===== config.mk =====
export PLATFORM = ihp-sg13g2
export DESIGN_NAME = multicycle_ctrl_fsm
export DESIGN_NICKNAME = d
export VERILOG_FILES = /design/src/rtl/riscv_ctrl_pkg.sv /design/src/rtl/alu_op_decoder.sv /design/src/rtl/multicycle_ctrl_fsm.sv
export SDC_FILE = /design/constraint.sdc
export NUM_CORES = 1
export LEC_CHECK = 0
export ABC_AREA = 1
export BUFFER_PORTS_ARGS = -buffer_cell sg13g2_buf_4
export CORE_MARGIN = 22
export CORE_UTILIZATION = 40
export CTS_CLUSTER_SIZE = 4
export DETAILED_ROUTE_END_ITERATION = 8
export SYNTH_ARGS = -nofsm -noshare
export SYNTH_HDL_FRONTEND = slang
export SYNTH_SLANG_ARGS = --single-unit

===== constraint.sdc =====
create_clock -name clk -period 1.5 [get_ports clk]
set_input_delay 0.075 -clock clk [delete_from_list [all_inputs] [get_ports clk]]
set_output_delay 0.075 -clock clk [all_outputs]
set_load 0.005 [all_outputs]

===== src/rtl/riscv_ctrl_pkg.sv =====
// Shared encodings for the RV32I control path: FSM states, opcodes, ALU codes
// and datapath mux selects.
package riscv_ctrl_pkg;

  typedef enum logic [3:0] {
    FETCH, DECODE, MEMADR, MEMREAD, MEMWB, MEMWRITE,
    EXECUTER, EXECUTEI, ALUWB, BEQ, JAL, TRAP
  } state_t;

  typedef enum logic [1:0] {
    ALUOP_ADD   = 2'b00,
    ALUOP_SUB   = 2'b01,
    ALUOP_FUNCT = 2'b10
  } alu_op_t;

  localparam logic [6:0] OP_LW  = 7'b0000011;
  localparam logic [6:0] OP_SW  = 7'b0100011;
  localparam logic [6:0] OP_R   = 7'b0110011;
  localparam logic [6:0] OP_I   = 7'b0010011;
  localparam logic [6:0] OP_BEQ = 7'b1100011;
  localparam logic [6:0] OP_JAL = 7'b1101111;

  localparam logic [2:0] ALU_NONE = 3'b000;
  localparam logic [2:0] ALU_ADD  = 3'b010;
  localparam logic [2:0] ALU_SUB  = 3'b011;
  localparam logic [2:0] ALU_OR   = 3'b100;
  localparam logic [2:0] ALU_AND  = 3'b101;
  localparam logic [2:0] ALU_SLT  = 3'b110;

  localparam logic [1:0] IMM_I = 2'b00;
  localparam logic [1:0] IMM_S = 2'b01;
  localparam logic [1:0] IMM_B = 2'b10;
  localparam logic [1:0] IMM_J = 2'b11;

  localparam logic       ADR_PC     = 1'b0;
  localparam logic       ADR_ALUOUT = 1'b1;
  localparam logic [1:0] RES_ALUOUT    = 2'b00;
  localparam logic [1:0] RES_DATA      = 2'b01;
  localparam logic [1:0] RES_ALURESULT = 2'b10;
  localparam logic [1:0] SRCA_PC    = 2'b00;
  localparam logic [1:0] SRCA_OLDPC = 2'b01;
  localparam logic [1:0] SRCA_RS1   = 2'b10;
  localparam logic [1:0] SRCB_RS2  = 2'b00;
  localparam logic [1:0] SRCB_IMM  = 2'b01;
  localparam logic [1:0] SRCB_FOUR = 2'b10;

  function automatic logic [1:0] imm_src_of(input logic [6:0] op);
    case (op)
      OP_SW:   return IMM_S;
      OP_BEQ:  return IMM_B;
      OP_JAL:  return IMM_J;
      default: return IMM_I;
    endcase
  endfunction

endpackage


===== src/rtl/alu_op_decoder.sv =====
// Maps ALU operation class plus instruction function fields to an ALU control
// code; funct_legal flags funct3 values this core implements.
module alu_op_decoder
  import riscv_ctrl_pkg::*;
(
  input  alu_op_t    i_alu_op,
  input  logic [2:0] i_funct3,
  input  logic       i_funct7_5,
  input  logic       i_op_5,
  output logic [2:0] o_alu_control,
  output logic       o_funct_legal
);

  always_comb begin
    o_funct_legal = 1'b0;
    case (i_funct3)
      3'b000, 3'b010, 3'b110, 3'b111: o_funct_legal = 1'b1;
      default:                        o_funct_legal = 1'b0;
    endcase
  end

  always_comb begin
    o_alu_control = ALU_NONE;
    case (i_alu_op)
      ALUOP_ADD: o_alu_control = ALU_ADD;
      ALUOP_SUB: o_alu_control = ALU_SUB;
      ALUOP_FUNCT: begin
        case (i_funct3)
          // op_code[5] separates R-type from I-type, so addi never becomes sub
          3'b000:  o_alu_control = (i_op_5 && i_funct7_5) ? ALU_SUB : ALU_ADD;
          3'b010:  o_alu_control = ALU_SLT;
          3'b110:  o_alu_control = ALU_OR;
          3'b111:  o_alu_control = ALU_AND;
          default: o_alu_control = ALU_NONE;
        endcase
      end
      default: o_alu_control = ALU_NONE;
    endcase
  end

endmodule


===== src/rtl/multicycle_ctrl_fsm.sv =====
// Multicycle RV32I sequencer: steps each instruction through its states and
// drives datapath selects/enables, a retired counter and a sticky trap flag.
module multicycle_ctrl_fsm
  import riscv_ctrl_pkg::*;
#(
  parameter int unsigned CNT_W = 32
) (
  input  logic             clk,
  input  logic             rst,
  input  logic [6:0]       op_code,
  input  logic [2:0]       funct3,
  input  logic             funct7_5,
  input  logic             zero,
  input  logic             mem_ready,
  output logic             pc_write,
  output logic             adr_src,
  output logic             mem_write,
  output logic             ir_write,
  output logic [1:0]       result_src,
  output logic [1:0]       alu_src_a,
  output logic [1:0]       alu_src_b,
  output logic [1:0]       imm_src,
  output logic [2:0]       alu_control,
  output logic             reg_write,
  output logic [CNT_W-1:0] instr_retired,
  output logic             illegal
);

  state_t           r_state;
  state_t           w_next;
  alu_op_t          w_alu_op;
  logic [2:0]       w_alu_control;
  logic             w_funct_legal;
  logic             w_retire;
  logic [CNT_W-1:0] r_retired;
  logic             r_illegal;

  alu_op_decoder u_alu_dec (
    .i_alu_op      (w_alu_op),
    .i_funct3      (funct3),
    .i_funct7_5    (funct7_5),
    .i_op_5        (op_code[5]),
    .o_alu_control (w_alu_control),
    .o_funct_legal (w_funct_legal)
  );

  always_comb begin
    w_alu_op = ALUOP_ADD;
    case (r_state)
      EXECUTER, EXECUTEI: w_alu_op = ALUOP_FUNCT;
      BEQ:                w_alu_op = ALUOP_SUB;
      default:            w_alu_op = ALUOP_ADD;
    endcase
  end

  always_comb begin
    w_next   = r_state;
    w_retire = 1'b0;
    case (r_state)
      FETCH:  if (mem_ready) w_next = DECODE;
      DECODE: begin
        case (op_code)
          OP_LW, OP_SW: w_next = MEMADR;
          OP_R:         w_next = w_funct_legal ? EXECUTER : TRAP;
          OP_I:         w_next = w_funct_legal ? EXECUTEI : TRAP;
          OP_BEQ:       w_next = BEQ;
          OP_JAL:       w_next = JAL;
          default:      w_next = TRAP;
        endcase
      end
      MEMADR:   w_next = (op_code == OP_LW) ? MEMREAD : MEMWRITE;
      MEMREAD:  if (mem_ready) w_next = MEMWB;
      MEMWB:    begin w_next = FETCH; w_retire = 1'b1; end
      MEMWRITE: if (mem_ready) begin w_next = FETCH; w_retire = 1'b1; end
      EXECUTER, EXECUTEI: w_next = ALUWB;
      ALUWB:    begin w_next = FETCH; w_retire = 1'b1; end
      BEQ:      begin w_next = FETCH; w_retire = 1'b1; end
      JAL:      w_next = ALUWB;
      TRAP:     w_next = TRAP;
      default:  w_next = FETCH;
    endcase
  end

  always_ff @(posedge clk or posedge rst) begin
    if (rst) begin
      r_state   <= FETCH;
      r_retired <= '0;
      r_illegal <= 1'b0;
    end else begin
      r_state <= w_next;
      if (w_retire) r_retired <= r_retired + CNT_W'(1);
      if (w_next == TRAP) r_illegal <= 1'b1;
    end
  end

  always_comb begin
    pc_write    = 1'b0;
    adr_src     = ADR_PC;
    mem_write   = 1'b0;
    ir_write    = 1'b0;
    result_src  = RES_ALUOUT;
    alu_src_a   = SRCA_PC;
    alu_src_b   = SRCB_RS2;
    alu_control = ALU_NONE;
    reg_write   = 1'b0;
    imm_src     = (r_state == FETCH) ? IMM_I : imm_src_of(op_code);
    case (r_state)
      FETCH: begin
        alu_src_b   = SRCB_FOUR;
        alu_control = w_alu_control;
        result_src  = RES_ALURESULT;
        ir_write    = mem_ready;
        pc_write    = mem_ready;
      end
      DECODE: begin
        alu_src_a   = SRCA_OLDPC;
        alu_src_b   = SRCB_IMM;
        alu_control = w_alu_control;
      end
      MEMADR: begin
        alu_src_a   = SRCA_RS1;
        alu_src_b   = SRCB_IMM;
        alu_control = w_alu_control;
      end
      MEMREAD:  adr_src = ADR_ALUOUT;
      MEMWB: begin
        result_src = RES_DATA;
        reg_write  = 1'b1;
      end
      MEMWRITE: begin
        adr_src   = ADR_ALUOUT;
        mem_write = 1'b1;
      end
      EXECUTER: begin
        alu_src_a   = SRCA_RS1;
        alu_control = w_alu_control;
      end
      EXECUTEI: begin
        alu_src_a   = SRCA_RS1;
        alu_src_b   = SRCB_IMM;
        alu_control = w_alu_control;
      end
      ALUWB:    reg_write = 1'b1;
      BEQ: begin
        alu_src_a   = SRCA_RS1;
        alu_control = w_alu_control;
        pc_write    = zero;
      end
      JAL: begin
        alu_src_a   = SRCA_OLDPC;
        alu_src_b   = SRCB_FOUR;
        alu_control = w_alu_control;
        pc_write    = 1'b1;
      end
      default: ;
    endcase
    // reset returns the state to FETCH immediately, whose enables follow mem_ready
    if (rst) begin
      pc_write  = 1'b0;
      ir_write  = 1'b0;
      mem_write = 1'b0;
      reg_write = 1'b0;
    end
  end

  assign instr_retired = r_retired;
  assign illegal       = r_illegal;

endmodule


Word level (Yosys, flattened, before mapping)
Cells that the tools add are included.

operators by class
  add/sub/neg operators = 1
  eq/ne operators = 23
  reduce and logical (&&, ||, !) cells = 16
  multiplexer cells = 30

operator list
  operator                                                          number
  32-bit by 1-bit adder with 32-bit output (second input constant)  1
  4-bit one-hot mux with 7 select lines                             1
  4-bit == test (second input constant)                             5
  4-bit two-way mux                                                 5
  4-bit one-hot mux with 5 select lines                             1
  4-bit by 3-bit == test with 1-bit output (second input constant)  4
  2-bit one-hot mux with 2 select lines                             4
  7-bit by 6-bit == test with 1-bit output (second input constant)  2
  7-bit == test (second input constant)                             2
  3-bit one-hot mux with 4 select lines                             1
  2-bit OR reduction                                                6
  1-bit two-way mux                                                 11
  3-bit one-hot mux with 3 select lines                             1
  3-bit OR reduction                                                3
  4-bit by 2-bit == test with 1-bit output (second input constant)  2
  4-bit OR reduction                                                2
  7-bit by 2-bit == test with 1-bit output (second input constant)  1
  7-bit by 5-bit == test with 1-bit output (second input constant)  1
  7-bit OR reduction                                                1
  3-bit == test (second input constant)                             2
  3-bit two-way mux                                                 2
  2-bit one-hot mux with 3 select lines                             1
  4-bit by 1-bit == test with 1-bit output (second input constant)  1
  4-bit zero test                                                   1
  9 further kinds                                                   9

word-level totals
  flip-flop bits (word level) = 37
  output and inout bits = 49
  word-level logic and storage cells = 73
  bits of input ports = 15

Logic depth before layout (Yosys ltp)
Gate-level depths: netlist (run 1).

  depth after elaboration = 7
  gate-level depth with buffers = 12
  mapped depth without buffers = 11

Cells and area by module
Synthesis (run 1) repeated with hierarchy kept, for this count alone.

unflattened totals
  cell total of the unflattened synthesis = 250
  area, all modules = 3,726.7 um^2

by module, submodules not included
  module               area an instance (um^2)  sequential area each (um^2)  instances  cells each
  multicycle_ctrl_fsm  3,578.0                  1,812.6                      1          233
  alu_op_decoder       148.8                    0.0                          1          17

Least setup slack after synthesis (run 1)
Ideal clock, no wire load.

  path kind = register to register
  start point = register r_state[0]
  end point = register r_retired[31] (netlist: instr_retired[31])
  buffers on the path = 1
  required time = 1,380 ps
  setup time = 120 ps
  clock period less this slack = 1,357 ps
  data arrival time = 1,237 ps
  stages on the path, launching flop included = 11
  slack = 143 ps
  path through = dfrbpq_1 -> inv_4 -> nor2_2 -> nand3_1 -> nand3_1 -> buf_4 -> nand4_1 -> nor3_2 -> nand4_1 -> nand2_1 -> nand2_1

between the ends
  word-level cells in the longest chain between the ends = 3
  elaborated cells on any way between the ends = 6
  classes of those cells = eq/ne: 4; mux: 1; reduce/logical: 1

ends and longest elaborated chain
  element                                                                    RTL line                   text
  start, declared                                                            multicycle_ctrl_fsm.sv:29  state_t r_state;
  start signal, assigned                                                     multicycle_ctrl_fsm.sv:90  r_state <= w_next;
  4-bit == test or 4-bit by 3-bit == test with 1-bit output (tied branches)  multicycle_ctrl_fsm.sv:59  case (r_state)
  3-bit OR reduction (no line)                                               --
  1-bit one-hot mux with 2 select lines (*)                                  multicycle_ctrl_fsm.sv:59
  end signal, assigned                                                       multicycle_ctrl_fsm.sv:91  if (w_retire) r_retired <= r_retired + CNT_W'(1);
  end, declared                                                              multicycle_ctrl_fsm.sv:35  logic [CNT_W-1:0] r_retired;

Every way passes the cells marked *; elsewhere a longest branch is shown, timed or not.
A chain may end at the register's enable or synchronous reset.

Worst setup path in the final report (run 1)
  start point = register r_state[3]
  end point = register r_retired[22] (netlist: instr_retired[22])

Same word-level chain as after synthesis.

==> results.txt, run 1 <==
- The run finished with clean final reports.
- Max FO, Critical Path: 6
- Switching share of total power: 25.0%
- Setup Viol. Count Final: 0
- Compared with the post-synthesis result, the final layout area differs by 34.5%.
* Register-to-register path setup slack: roughly 0.13 ns
* Worst setup path end: instr_retired[22]$_DFFE_PP0P_
- The core region is 8450 sq um.
- The final route contains 1662 vias.
* Final standard cell utilization of the core: 55.8%
- For this run, the total global-route usage over all layers was measured as between 4 and 5%.
- A synthesized cell averages 15.4 sq um.
- The worst path needs 1.37 ns of the cycle, external delays included.
- The floorplan has 24 rows.
- Clk slew on worst S/H paths: approximately 0.04 ns
- Number of failing hold endpoints at the final stage: 0
- STA puts the critical path data arrival time at 1.47 ns.
* Number of max-fanout violations in the final report: 0
- Stages on worst setup path: 10
* Total net switching power: 0.000747 W
- The worst setup path is captured at a flip-flop.
* YS warnings: 1
- The tightest min-delay check is of the input pin to flip-flop type.
- Among all flip-flop cells after synthesis, the most frequent one is dfrbpq_1.
- Final-layout setup total negative slack: 0 ns
* Fraction of final layout cells with drive strength greater than 1: between 20% and 30%
- Sequential fraction of the synthesis area: 51.7%
- Number of cells traversed by the worst register-to-register path: 10
- The clock net in this run drives a total of 37 sinks.
- Combinational logic is responsible for 30.1% of the overall power.
- Syn Nets: between 200 and 250
- In this run the static leakage power is 262 nW.
- Internal power: 0.00224 W
- The first global-routing pass estimated 10500 microns of wire.
* Highest clock rate: 732 MHz
- CP top delay family: simple AND/OR/NAND/NOR gates
- Sequential cells burn 55.0% of the power.
- Synth top area cells: dfrbpq_1 (52%), xnor2_1 (5.8%), nor2_1 (5.6%)
- Once detail routing completed, the nets flagged for antenna violations numbered 0.
- Last weighted congestion value of the routability-driven placer: a little over 0.5
- The worst register-to-register path begins at r_state[3]$_DFF_PP0_.
* Combined area of all synthesized cells: roughly 3500 sq um
- Buffers placed on the I/O ports in this run total 63.
* Initial Utilization: between 40% and 50%
* Synthesis-stage register bit count: 37
- Clock latency on the worst-skew pair: 0.22 ns
- Data on the critical path is required at its endpoint by 1.61 ns.
- Max Cap Viol: 0
- Final Max Slew Viols: 0
- The floorplan step defined a die boundary enclosing 18900 sq um.
* Clock root cell: buf_4
* Post-route fraction of the period consumed by the critical path: between 90% and 100%
- Length of the first detailed-routing pass in iterations: 4
- Cells after synthesis: between 200 and 250
* Power density of the placed cells: ~630 nW/um^2
- Wire length per cell: about 21 microns
* Die X-Extent: 138 microns
- The netlist uses 26 different library cells.
* Crit path kind: flip-flop to flip-flop
- Drt initial violations: 56
- Number of well taps: 0
* Critical path launch point: r_state[3]$_DFF_PP0_
- Clock tree buffer depth: 2
* Number of antenna violations at the first check in global routing: 0
- Detailed-placement wirelength estimate: 5730 microns
- RR Endpoint: instr_retired[22]$_DFFE_PP0P_
- The worst-case IR drop observed on VDD is roughly 5.3 mV.
* DRC: 0
* Final Routed Wirelength: 6830 microns
* CTS tree: done
- Number of top-level pins: 64
- Total gr overflow: 0
- Worst setup SP type: flip-flop
- Via count of the first global-routing pass: 1684
* Worst max-slew margin expressed relative to the limit: 91.0%
- Hold Slack: 0.103 ns
- The die is 138 microns tall.
* H-tree depth: 3
* Crit path buf inv count: 0
- For this design, the slowest cell found on the critical path is dfrbpq_2.
* Skew final: 0.00475 ns
* Cells traversed along the worst timing path: xor2_1 -> nand2_1 -> nand3_1 -> nand2_2 -> nor2_2 -> nand2_2 -> nor2_2 -> and2_1 -> nand2_1 -> xnor2_1
- At the pin with the least slew margin, the transition time is 0.225 ns.
* Clock power frac: 14.8%
- For this run, the post-layout net count is between 300 and 400.
- Cell type contributing the most total cell area after synthesis: dfrbpq_1
- Maximum number of pins on one net before global-route repair: 9
* Vias per inst: 5.21
- Counting the buffers created by CTS gives 9.
* Synth top area share: 51.7%
- Diodes inserted: 0
- Maximum cell stage delay along the critical path: between 0.2 and 0.25 ns
[layer usage]
layer   wire [microns]  share of wire [%]  global-route usage, %  up-vias
Metal1               -                  -                      -      949
Metal2            4140                 61                   13.3      700
Metal3            2640                 39                   7.40       13
Metal4              55               0.81                      0        0
Metal5               0                  0                      0        -
[registers in the layout, indices dropped and copies added (netlist names)]
| name | flops |
|---|---|
| illegal | 1 |
| instr_retired | 32 |
| r_state | 4 |
[final cells by class]
| cell class | instances | area, sq um |
|---|---|---|
| Sequential cell | 37 | 1820 |
| Multi-Input combinational cell | 156 | 1520 |
| Clock inverter | 3 | 16.3 |
| Inverter | 34 | 191 |
| Clock buffer | 9 | 131 |
| Timing Repair Buffer | 80 | 1040 |
| Fill cell | 485 | 3730 |
[through the flow]
stage | std cells | setup WS, ns | instance area (sq um) | power (W)
after global routing | 319 | -0.0139 | 4720 | 0.00314
after floorplan | 228 | 0.143 | 3510 | 0.00206
final | 319 | 0.135 | 4720 | 0.00299
after detailed placement | 301 | 0.0553 | 4490 | 0.00254
after CTS | 313 | 0.0410 | 4630 | 0.00298
after global placement | 301 | 0.0646 | 4490 | 0.00253
[power groups by stage]
stage	Clock, W	Sequential [W]	Combinational (W)
finish	0.000443	0.00164	0.000900
global route	0.000487	0.00166	0.000994
CTS	0.000454	0.00163	0.000895
detailed placement	0	0.00165	0.000891
global placement	0	0.00165	0.000885
floorplan	0	0.00163	0.000430
[worst min-delay path: cells and delay by family]
kind / cells / cell delay [ns]
simple gates: 1 / 0.05
compound gates: 1 / 0.06
buf+inv: 1 / 0.08
[synth_stat cells (all sizes together) (2+ instances only)]
library cell and instances:
a21oi 14, nand3 16, xnor2 14, nand2 29, inv 34, a22oi 3
nor2b 11, nor4 3, nor3 8, o21ai 9, xor2 6, nand4 6
dfrbpq 37, nor2 29, nand2b 2, and2 3
[cell families (layout without fill, tap and decap cells)]
family | count (synthesis) | in the layout | synth area share [%]
AND/OR/NAND/NOR | 110 | 110 | 27.3
flip-flops | 37 | 37 | 51.7
buffers and inverters | 35 | 126 | 5.85
AO/OA/AOI/OAI | 26 | 26 | 6.88
XOR/XNOR | 20 | 20 | 8.28
[repair_timing]
item | CTS | global route
setup endpoints to repair | 0 | 6
gates resized for setup | 0 | 12
setup buffers | 0 | 6
hold buffers | 0 | 0
[worst min path at each step]
| stage | from | end | slack (ns) | cells after the start |
|---|---|---|---|---|
| CTS | mem_ready | r_state[2]$_DFF_PP0_ | 0.09 | 3 |
| floorplan | rst | pc_write | 0.17 | 1 |
| finish | mem_ready | r_state[2]$_DFF_PP0_ | 0.10 | 3 |
| global placement | illegal$_DFFE_PP0P_ | illegal$_DFFE_PP0P_ | 0.28 | 1 |
| global route | mem_ready | r_state[2]$_DFF_PP0_ | 0.09 | 3 |
| detailed placement | illegal$_DFFE_PP0P_ | illegal$_DFFE_PP0P_ | 0.28 | 1 |
[cell usage in the layout (no fill, tap or decap)]
| master | Yosys | routed |
|---|---|---|
| buf_4 | 1 | 72 |
| inv_1 | 33 | 36 |
| dfrbpq_1 | 37 | 33 |
| nand2_1 | 26 | 26 |
| nor2_1 | 27 | 21 |
| nand3_1 | 16 | 16 |
| buf_1 | 0 | 15 |
| a21oi_1 | 14 | 14 |
| xnor2_1 | 14 | 14 |
| nor2b_1 | 10 | 10 |
| o21ai_1 | 9 | 9 |
| nor2_2 | 2 | 8 |
| xor2_1 | 6 | 6 |
| nor3_1 | 7 | 6 |
| nand4_1 | 6 | 6 |
| dfrbpq_2 | 0 | 4 |
| nand2_2 | 3 | 3 |
| and2_1 | 3 | 3 |
| a22oi_1 | 3 | 3 |
| nand2b_1 | 2 | 2 |
| nor3_2 | 1 | 2 |
| nor4_1 | 2 | 2 |
| buf_2 | 0 | 2 |
| inv_4 | 1 | 1 |
| or2_1 | 1 | 1 |
| and3_1 | 1 | 1 |
| nor4_2 | 1 | 1 |
| nand3b_1 | 1 | 1 |
| nor2b_2 | 1 | 1 |
(Power assumes the default switching activity.)
==> run 2, diff against run 1 <==
--- a/config.mk
+++ b/config.mk
@@ -7,6 +7,7 @@
 export LEC_CHECK = 0
 export ABC_AREA = 1
 export BUFFER_PORTS_ARGS = -buffer_cell sg13g2_buf_4
+export CORE_ASPECT_RATIO = 0.9
 export CORE_MARGIN = 22
 export CORE_UTILIZATION = 40
 export CTS_CLUSTER_SIZE = 4
==> run 2 against run 1 <==
Effect of this change: sequential share of layout area is 0.057 points higher; first-iteration DRC count is 18% lower; register-to-register slack hardly changed; die area hardly changed; sequential power hardly changed; clock power hardly changed; critical path depth stayed put; power is 0.42% lower; combinational power hardly changed; critical path type unchanged; via count is 0.72% higher; core utilization is 0.89 points lower; highest routed layer unchanged.
==> results.txt, run 2 (same netlist as run 1, synthesis figures left out) <==
* Result of the run: finished clean
- Drt initial violations: 46
- The detail route stage leaves a number of antenna-violating nets equal to 0.
- Detailed routing placed a total of ~49 microns of wire on Metal4.
- H-tree depth: 3
- The floorplan step defined a core boundary enclosing 8550 sq um.
- Highest clock rate: 729 MHz
- Number of top-level pins: 64
* Growth of design area from synthesis to finish: 34.1%
* GRT Total Usage: under 10%
* Final design instance area without fill: 4700 sq um
- The critical path contains buffers and inverters numbering 0 combined.
- Number of failing hold endpoints at the final stage: 0
* DRT Metal2 WL: between 4000 and 5000 microns
- Setup Viol. Count Final: 0
- Die X-Extent: 143 microns
- The first global-routing pass estimated 10600 microns of wire.
- DRC: 0
- VDD sags by at most 4.88 mV.
* Detailed-placement wirelength estimate: 5780 microns
- After global routing, the most crowded layer is Metal2.
- The worst setup path is launched from a flip-flop.
- For this design the ratio of total power to cell area is approximately 630 nW/um^2.
* Cells traversed along the worst timing path: xor2_1 -> nand2_1 -> nand3_1 -> nand2_2 -> nor2_2 -> nand2_2 -> nor2_2 -> and2_1 -> nand2_1 -> xnor2_1
- Subtracting the final worst setup slack from the clock period gives 1.37 ns.
* Number of cells traversed by the worst hold path: 3
* CTS tree: done
* Commonest non-fill, non-tap cell in the layout: buf_4
* Vias per inst: between 5 and 6
- After clock tree synthesis, the clock-pin slew on the worst setup and hold paths is 0.04 ns.
- The clock reaches the later pin of the worst-skew pair after around 0.22 ns.
- Length of the first detailed-routing pass in iterations: 4
- Worst min-delay path endpoint: r_state[2]$_DFF_PP0_
- Clock root cell: buf_4
- Detailed routing placed a total of 2780 microns of wire on Metal3.
- Kind of capture point of the worst setup path: flip-flop
* Number of cells in the design after placement: 303
- The worst pin sits at a relative slew slack of 90.8%.
* Pin slew with the least headroom to its limit: between 0.2 and 0.25 ns
- The endpoint identified for the worst register-to-register timing path is instr_retired[22]$_DFFE_PP0P_.
- Rows: 23
- Last weighted congestion value of the routability-driven placer: 0.498
* Clock tree buffer depth: 2
* Number of cells traversed by the worst register-to-register path: 10
- Maximum number of pins on one net before global-route repair: 9
- At the worst endpoint, the arrival time is between 1 and 1.5 ns.
- Global routing consumed, on the Metal3 layer, 7.76% of the routing resources.
- The critical path in this run is classified as flip-flop to flip-flop.
- CP top delay family: simple AND/OR/NAND/NOR gates
- Number of max-fanout violations in the final report: 0
- Register-to-register path setup slack: ~0.13 ns
* Final Worst Setup Slack: ~0.13 ns
* Vertical die dimension: 133 microns
- Leakage: 269 nW
- The worst hold path begins at mem_ready.
* Fraction of final layout cells with drive strength greater than 1: 28.6%
- Max Cap Viol: 0
* Die area: 18900 sq um
- The routed design has a little under 7000 microns of wire.
- Post-Place Setup Slack: 0.0591 ns
- Maximum cell stage delay along the critical path: 0.22 ns
- The library cells used most frequently in the layout, excluding fill and tap cells, are buf_4 (72), inv_1 (36), dfrbpq_1 (35).
- CTS saw 37 sinks.
- The total overflow left after global routing is 0.
* Metal4 Resource Use GR: 0%
- Placed cell areas: 4500 sq um
* GRT Metal2 Usage: 13.3%
- Clock buffer count from CTS: 9
* Wire length per cell: roughly 22 microns
- In this run the worst path has a maximum fanout of 6.
- Data on the critical path is required at its endpoint by between 1.5 and 2 ns.
- Hold Slack: 0.108 ns
* Initial Utilization: 41.0%
- Post-route fraction of the period consumed by the critical path: 91.5%
* Tot Pwr: 0.00297 W
- Between clock sinks in the finished design, the worst skew comes to 0.00426 ns.
- The register with the most flip-flops in the layout has 32 of them.
* Diodes inserted: 0
- Worst hold path class: input pin to flip-flop
- Nets@finish: around 330
- Number of well taps: 0
- Startpoint of the most critical register-to-register path: r_state[3]$_DFF_PP0_
- For this run, the number of standard cells in the final layout without fillers is 318.
- The initial antenna violation count was 0.
* Final Max Slew Viols: 0
- During placement, the flow inserted port buffers numbering 63.
* Via count of the first global-routing pass: approximately 1700
* Slowest stage cell on the critical path: dfrbpq_2
- For this block, the via count after detailed routing is approximately 1700.
-- run 2: changes by cell type in the layout (fill, tap and decap cells not counted), sizes merged --
cell	previous run	this run
buf	89	88
-- run 2: tightest hold or removal path, delay by kind of cell --
kind	cells	cell delay [ns]
simple gates	1	0.05
buf+inv	1	0.08
compound gates	1	0.06
-- run 2: worst max-delay path by stage --
stage               cells after the start                     startpoint                       endpoint  slack [ns]
global route                           11           r_state[2]$_DFF_PP0_  instr_retired[22]$_DFFE_PP0P_       -0.02
detailed placement                     10           r_state[3]$_DFF_PP0_  instr_retired[22]$_DFFE_PP0P_        0.06
floorplan                              10           r_state[0]$_DFF_PP0_  instr_retired[31]$_DFFE_PP0P_        0.14
finish                                 10           r_state[3]$_DFF_PP0_  instr_retired[22]$_DFFE_PP0P_        0.13
global placement                        9  instr_retired[21]$_DFFE_PP0P_  instr_retired[31]$_DFFE_PP0P_        0.06
CTS                                    10           r_state[3]$_DFF_PP0_  instr_retired[22]$_DFFE_PP0P_        0.04
-- run 2: repair_timing --
item | CTS | global route
setup buffers | 0 | 3
resized for setup | 0 | 8
hold buffers | 0 | 0
setup endpoints to repair | 0 | 6
-- run 2: through the flow --
stage	util (%)	setup TNS, ns
after detailed placement	52.6	0
after floorplan	-	0
final	54.9	0
after CTS	54.4	0
after global routing	54.9	-0.0239
after global placement	52.6	0
-- run 2: report_power, final --
| group | switching, W | internal, W |
|---|---|---|
| clock | 0.000215 | 0.000225 |
| sequential | 0.0000990 | 0.00154 |
| combinational | 0.000428 | 0.000470 |
| total | 0.000742 | 0.00223 |
-- run 2: final cells by class --
| class | count | area (sq um) |
|---|---|---|
| timing repair buffer | 79 | 1040 |
| fill | 492 | 3860 |
| multi-input combinational | 156 | 1510 |
| clock inverter | 3 | 16.3 |
| inverter | 34 | 191 |
| sequential | 37 | 1820 |
| clock buffer | 9 | 131 |
-- run 2: metal layers --
layer / share of wire, % / vias to the layer above
Metal1: - / 948
Metal2: 59 / 711
Metal3: 40 / 15
Metal4: 0.71 / 0
Metal5: 0 / -
==> run 3, diff against run 2 <==
--- a/config.mk
+++ b/config.mk
@@ -5,7 +5,7 @@
 export SDC_FILE = /design/constraint.sdc
 export NUM_CORES = 1
 export LEC_CHECK = 0
-export ABC_AREA = 1
+export ABC_AREA = 0
 export BUFFER_PORTS_ARGS = -buffer_cell sg13g2_buf_4
 export CORE_ASPECT_RATIO = 0.9
 export CORE_MARGIN = 22
==> run 3 against run 2 <==
Effect of this change: worst hold slack worse by 0.030 ns; clock-buffer cell count unchanged; clock power is essentially flat; sequential power about the same; worst setup slack gained 0.014 ns; synthesized cell count fell by 1.3%.
==> results.txt, run 3 <==
- The flow ran to the end, and the final reports show no timing, DRC or antenna violations.
- Die X-Extent: 147 microns
- Initial Utilization: 40.9%
* Nets@finish: 324
- Kind of capture point of the worst setup path: output port
* CTS tree: done
* Most frequent cells in the layout: buf_4 (72), dfrbpq_1 (37), xnor2_1 (29)
- Die area: 20000 sq um
- CP Data Required Time: 1.42 ns
* Highest clock rate: 736 MHz
- Synthesis produced 225 cells.
* H-tree depth: 3
* Max Cap Viol: 0
* YS warnings: 1
* Number of failing hold endpoints at the final stage: 0
- 0 antenna diodes ended up in the layout.
- After clock tree synthesis, the setup repair step added 0 buffers.
* Pin slew with the least headroom to its limit: 0.281 ns
- The most common cell in the synthesized netlist is dfrbpq_1.
- The final layout contains routed wiring with a total length of 7640 microns.
- Compared with the post-synthesis result, the final layout area differs by 29.3%.
* Largest family of logic cells by synthesized area: simple AND/OR/NAND/NOR gates
* Combined area of the multi-input logic cells: 1850 sq um
* Fill count: 551
- Worst hold path class: input pin to flip-flop
- Final-layout setup total negative slack: 0 ns
* Xor and xnor area share after synthesis: 12.6%
- The tree is rooted in a buf_4.
- The max-slew violation count was 0.
- Headroom to the max-slew limit came out at roughly nine tenths.
* Rows: 24
- Simple-gate portion of the synthesized area: 30.3%
* Synthesis-stage register bit count: 37
* Number of well taps: 0
* Synthesized-area fraction occupied by ao, oa, aoi and oai cells: 5.21%
- Across every metal layer, demand over resource in global routing totals 5.49%.
- Last weighted congestion value of the routability-driven placer: ~0.52
* Mapped Avg Cell Area: around 17 sq um
- Vertical die dimension: 136 microns
* Largest register FFs: 32
- Length of the first detailed-routing pass in iterations: 4
- Vias per inst: 5.75
- Number of top-level pins: 64
- Buffers inserted during clock tree synthesis total 9.
- Fraction of final layout cells with drive strength greater than 1: between 20% and 30%
- Count of vias placed by the detailed router: 1783
* Number of max-fanout violations in the final report: 0
* Synth top area cells: dfrbpq_1 (48%), xnor2_1 (11%), nand4_1 (4.6%)
* Most used flip-flop cell after synthesis: dfrbpq_1
- Maximum number of pins on one net before global-route repair: 9
- Counting along the longest clock path gives a buffer depth of 2.
* Core ar.: 9280 sq um
* Sequential fraction of the synthesis area: between 40 and 50%
* Commonest non-fill, non-tap cell in the layout: buf_4
* Post-route fraction of the period consumed by the critical path: around nine tenths
- Global routing finished with a remaining overflow of 0.
- By count the netlist is led by dfrbpq_1 (37), xnor2_1 (29), nand2_1 (21).
- Setup repair after global routing left no endpoint under its margin.
- Max FO, Critical Path: 8
- Wire length per cell: 24.7 microns
- Area taken by flip-flops and latches: 1810 sq um
- The clock arrives with 0.00263 ns of skew.
- For this run, design rule violations remaining after detail routing come to 0.
- Clk slew on worst S/H paths: about 0.04 ns
- Power density of the placed cells: 630 nW/um^2
* Synth top area share: 47.8%
* Number of buffers added on ports: between 60 and 70
* Unique cell type count in the Yosys netlist: 29
- The via count of the first global-routing pass came to 1987.
- The worst-case IR drop observed on VDD is 4.73 mV.
* Tot Pwr: 0.00309 W
- Final critical-path required period: 1.36 ns
- The worst setup path is launched from a flip-flop.
- The initial antenna violation count is 0.
- Global-route wire length before repair: 12300 microns
* Crit path kind: flip-flop to output port
* Leakage: ~300 nW
* Drt initial violations: 80
- Detailed placement finished with a half-perimeter wire length of 6290 microns.
- In this run the remaining antenna-violating nets after routing total 0.
- Clock latency on the worst-skew pair: between 0.2 and 0.25 ns
* Setup Viol. Count Final: 0
* Critical Path AT: 1.28 ns
- Cell type contributing the most total cell area after synthesis: dfrbpq_1
- The portion of synthesized area spent on multiplexers is less than 1%.
* Combined area of all synthesized cells: 3790 sq um
* CTS sink count: 37
* Syn Nets: between 200 and 250
[run 3: worst max-delay path, stage by stage, from the launching register on]
cell and delay, ns:
dfrbpq_1 0.21, buf_2 0.14, buf_2 0.13, nand2b_1 0.12
nor3_2 0.10, nand2_1 0.09, a221oi_1 0.14, buf_4 0.13
[run 3: power by group]
group          switching (W)  total, W  internal (W)
combinational       0.000502   0.00104      0.000539
clock               0.000218  0.000444      0.000226
sequential         0.0000812   0.00161       0.00152
[run 3: routing by layer]
layer / wire (microns) / track usage (%) / vias up
Metal3: 3600 / 9.11 / 6
Metal4: 40 / 0 / 0
Metal5: 0 / 0 / -
Metal2: 4000 / 13.5 / 801
Metal1: - / - / 976
[run 3: final timing paths]
path,to,cells past startpoint,start,slack [ns]
worst min register to register,instr_retired[31]$_DFFE_PP0P_,1,instr_retired[31]$_DFFE_PP0P_,0.29
worst max-delay path,alu_control[1],7,r_state[2]$_DFF_PP0_,0.14
max in group asynchronous,instr_retired[27]$_DFFE_PP0P_,4,rst,0.84
worst max register to register,instr_retired[23]$_DFFE_PP0P_,6,r_state[2]$_DFF_PP0_,0.14
min in group asynchronous,instr_retired[17]$_DFFE_PP0P_,2,rst,0.19
worst min-delay path,r_state[2]$_DFF_PP0_,3,op_code[4],0.08
[run 3: cell families (layout without fill, tap and decap cells)]
| logic type | after synthesis | in the layout |
|---|---|---|
| and+or+nand+nor | 121 | 121 |
| AOI/OAI and AO/OA | 18 | 18 |
| DFF | 37 | 37 |
| xor gates and xnor gates | 33 | 33 |
| muxes | 1 | 1 |
| buffers and inverters | 15 | 100 |
[run 3: final cells by class]
| class | instances | share of cell area (%) |
|---|---|---|
| clock buffers | 9 | 2.66 |
| clock inverters | 3 | 0.333 |
| inverters | 7 | 0.777 |
| multi-input cells | 173 | 37.7 |
| flip-flops and latches | 37 | 37.0 |
| repair buffers | 81 | 21.5 |
[run 3: through the flow]
stage               instances  util [%]  worst slack [ns]  cell area (sq um)  hold WS, ns
floorplan                 225         -             0.325               3790        0.179
global placement          298      51.2             0.163               4750        0.275
detailed placement        298      51.2             0.149               4750        0.281
CTS                       310      52.8           0.00167               4890       0.0716
global route              310      52.9            0.0107               4900       0.0949
finish                    310      52.9             0.142               4900       0.0783
[run 3: timing repair]
| item | in CTS | in global routing |
|---|---|---|
| setup endpoints to repair | 0 | 2 |
| hold buffers | 0 | 0 |
| gates resized for setup | 0 | 3 |
| hold endpoints to repair | 0 | 0 |
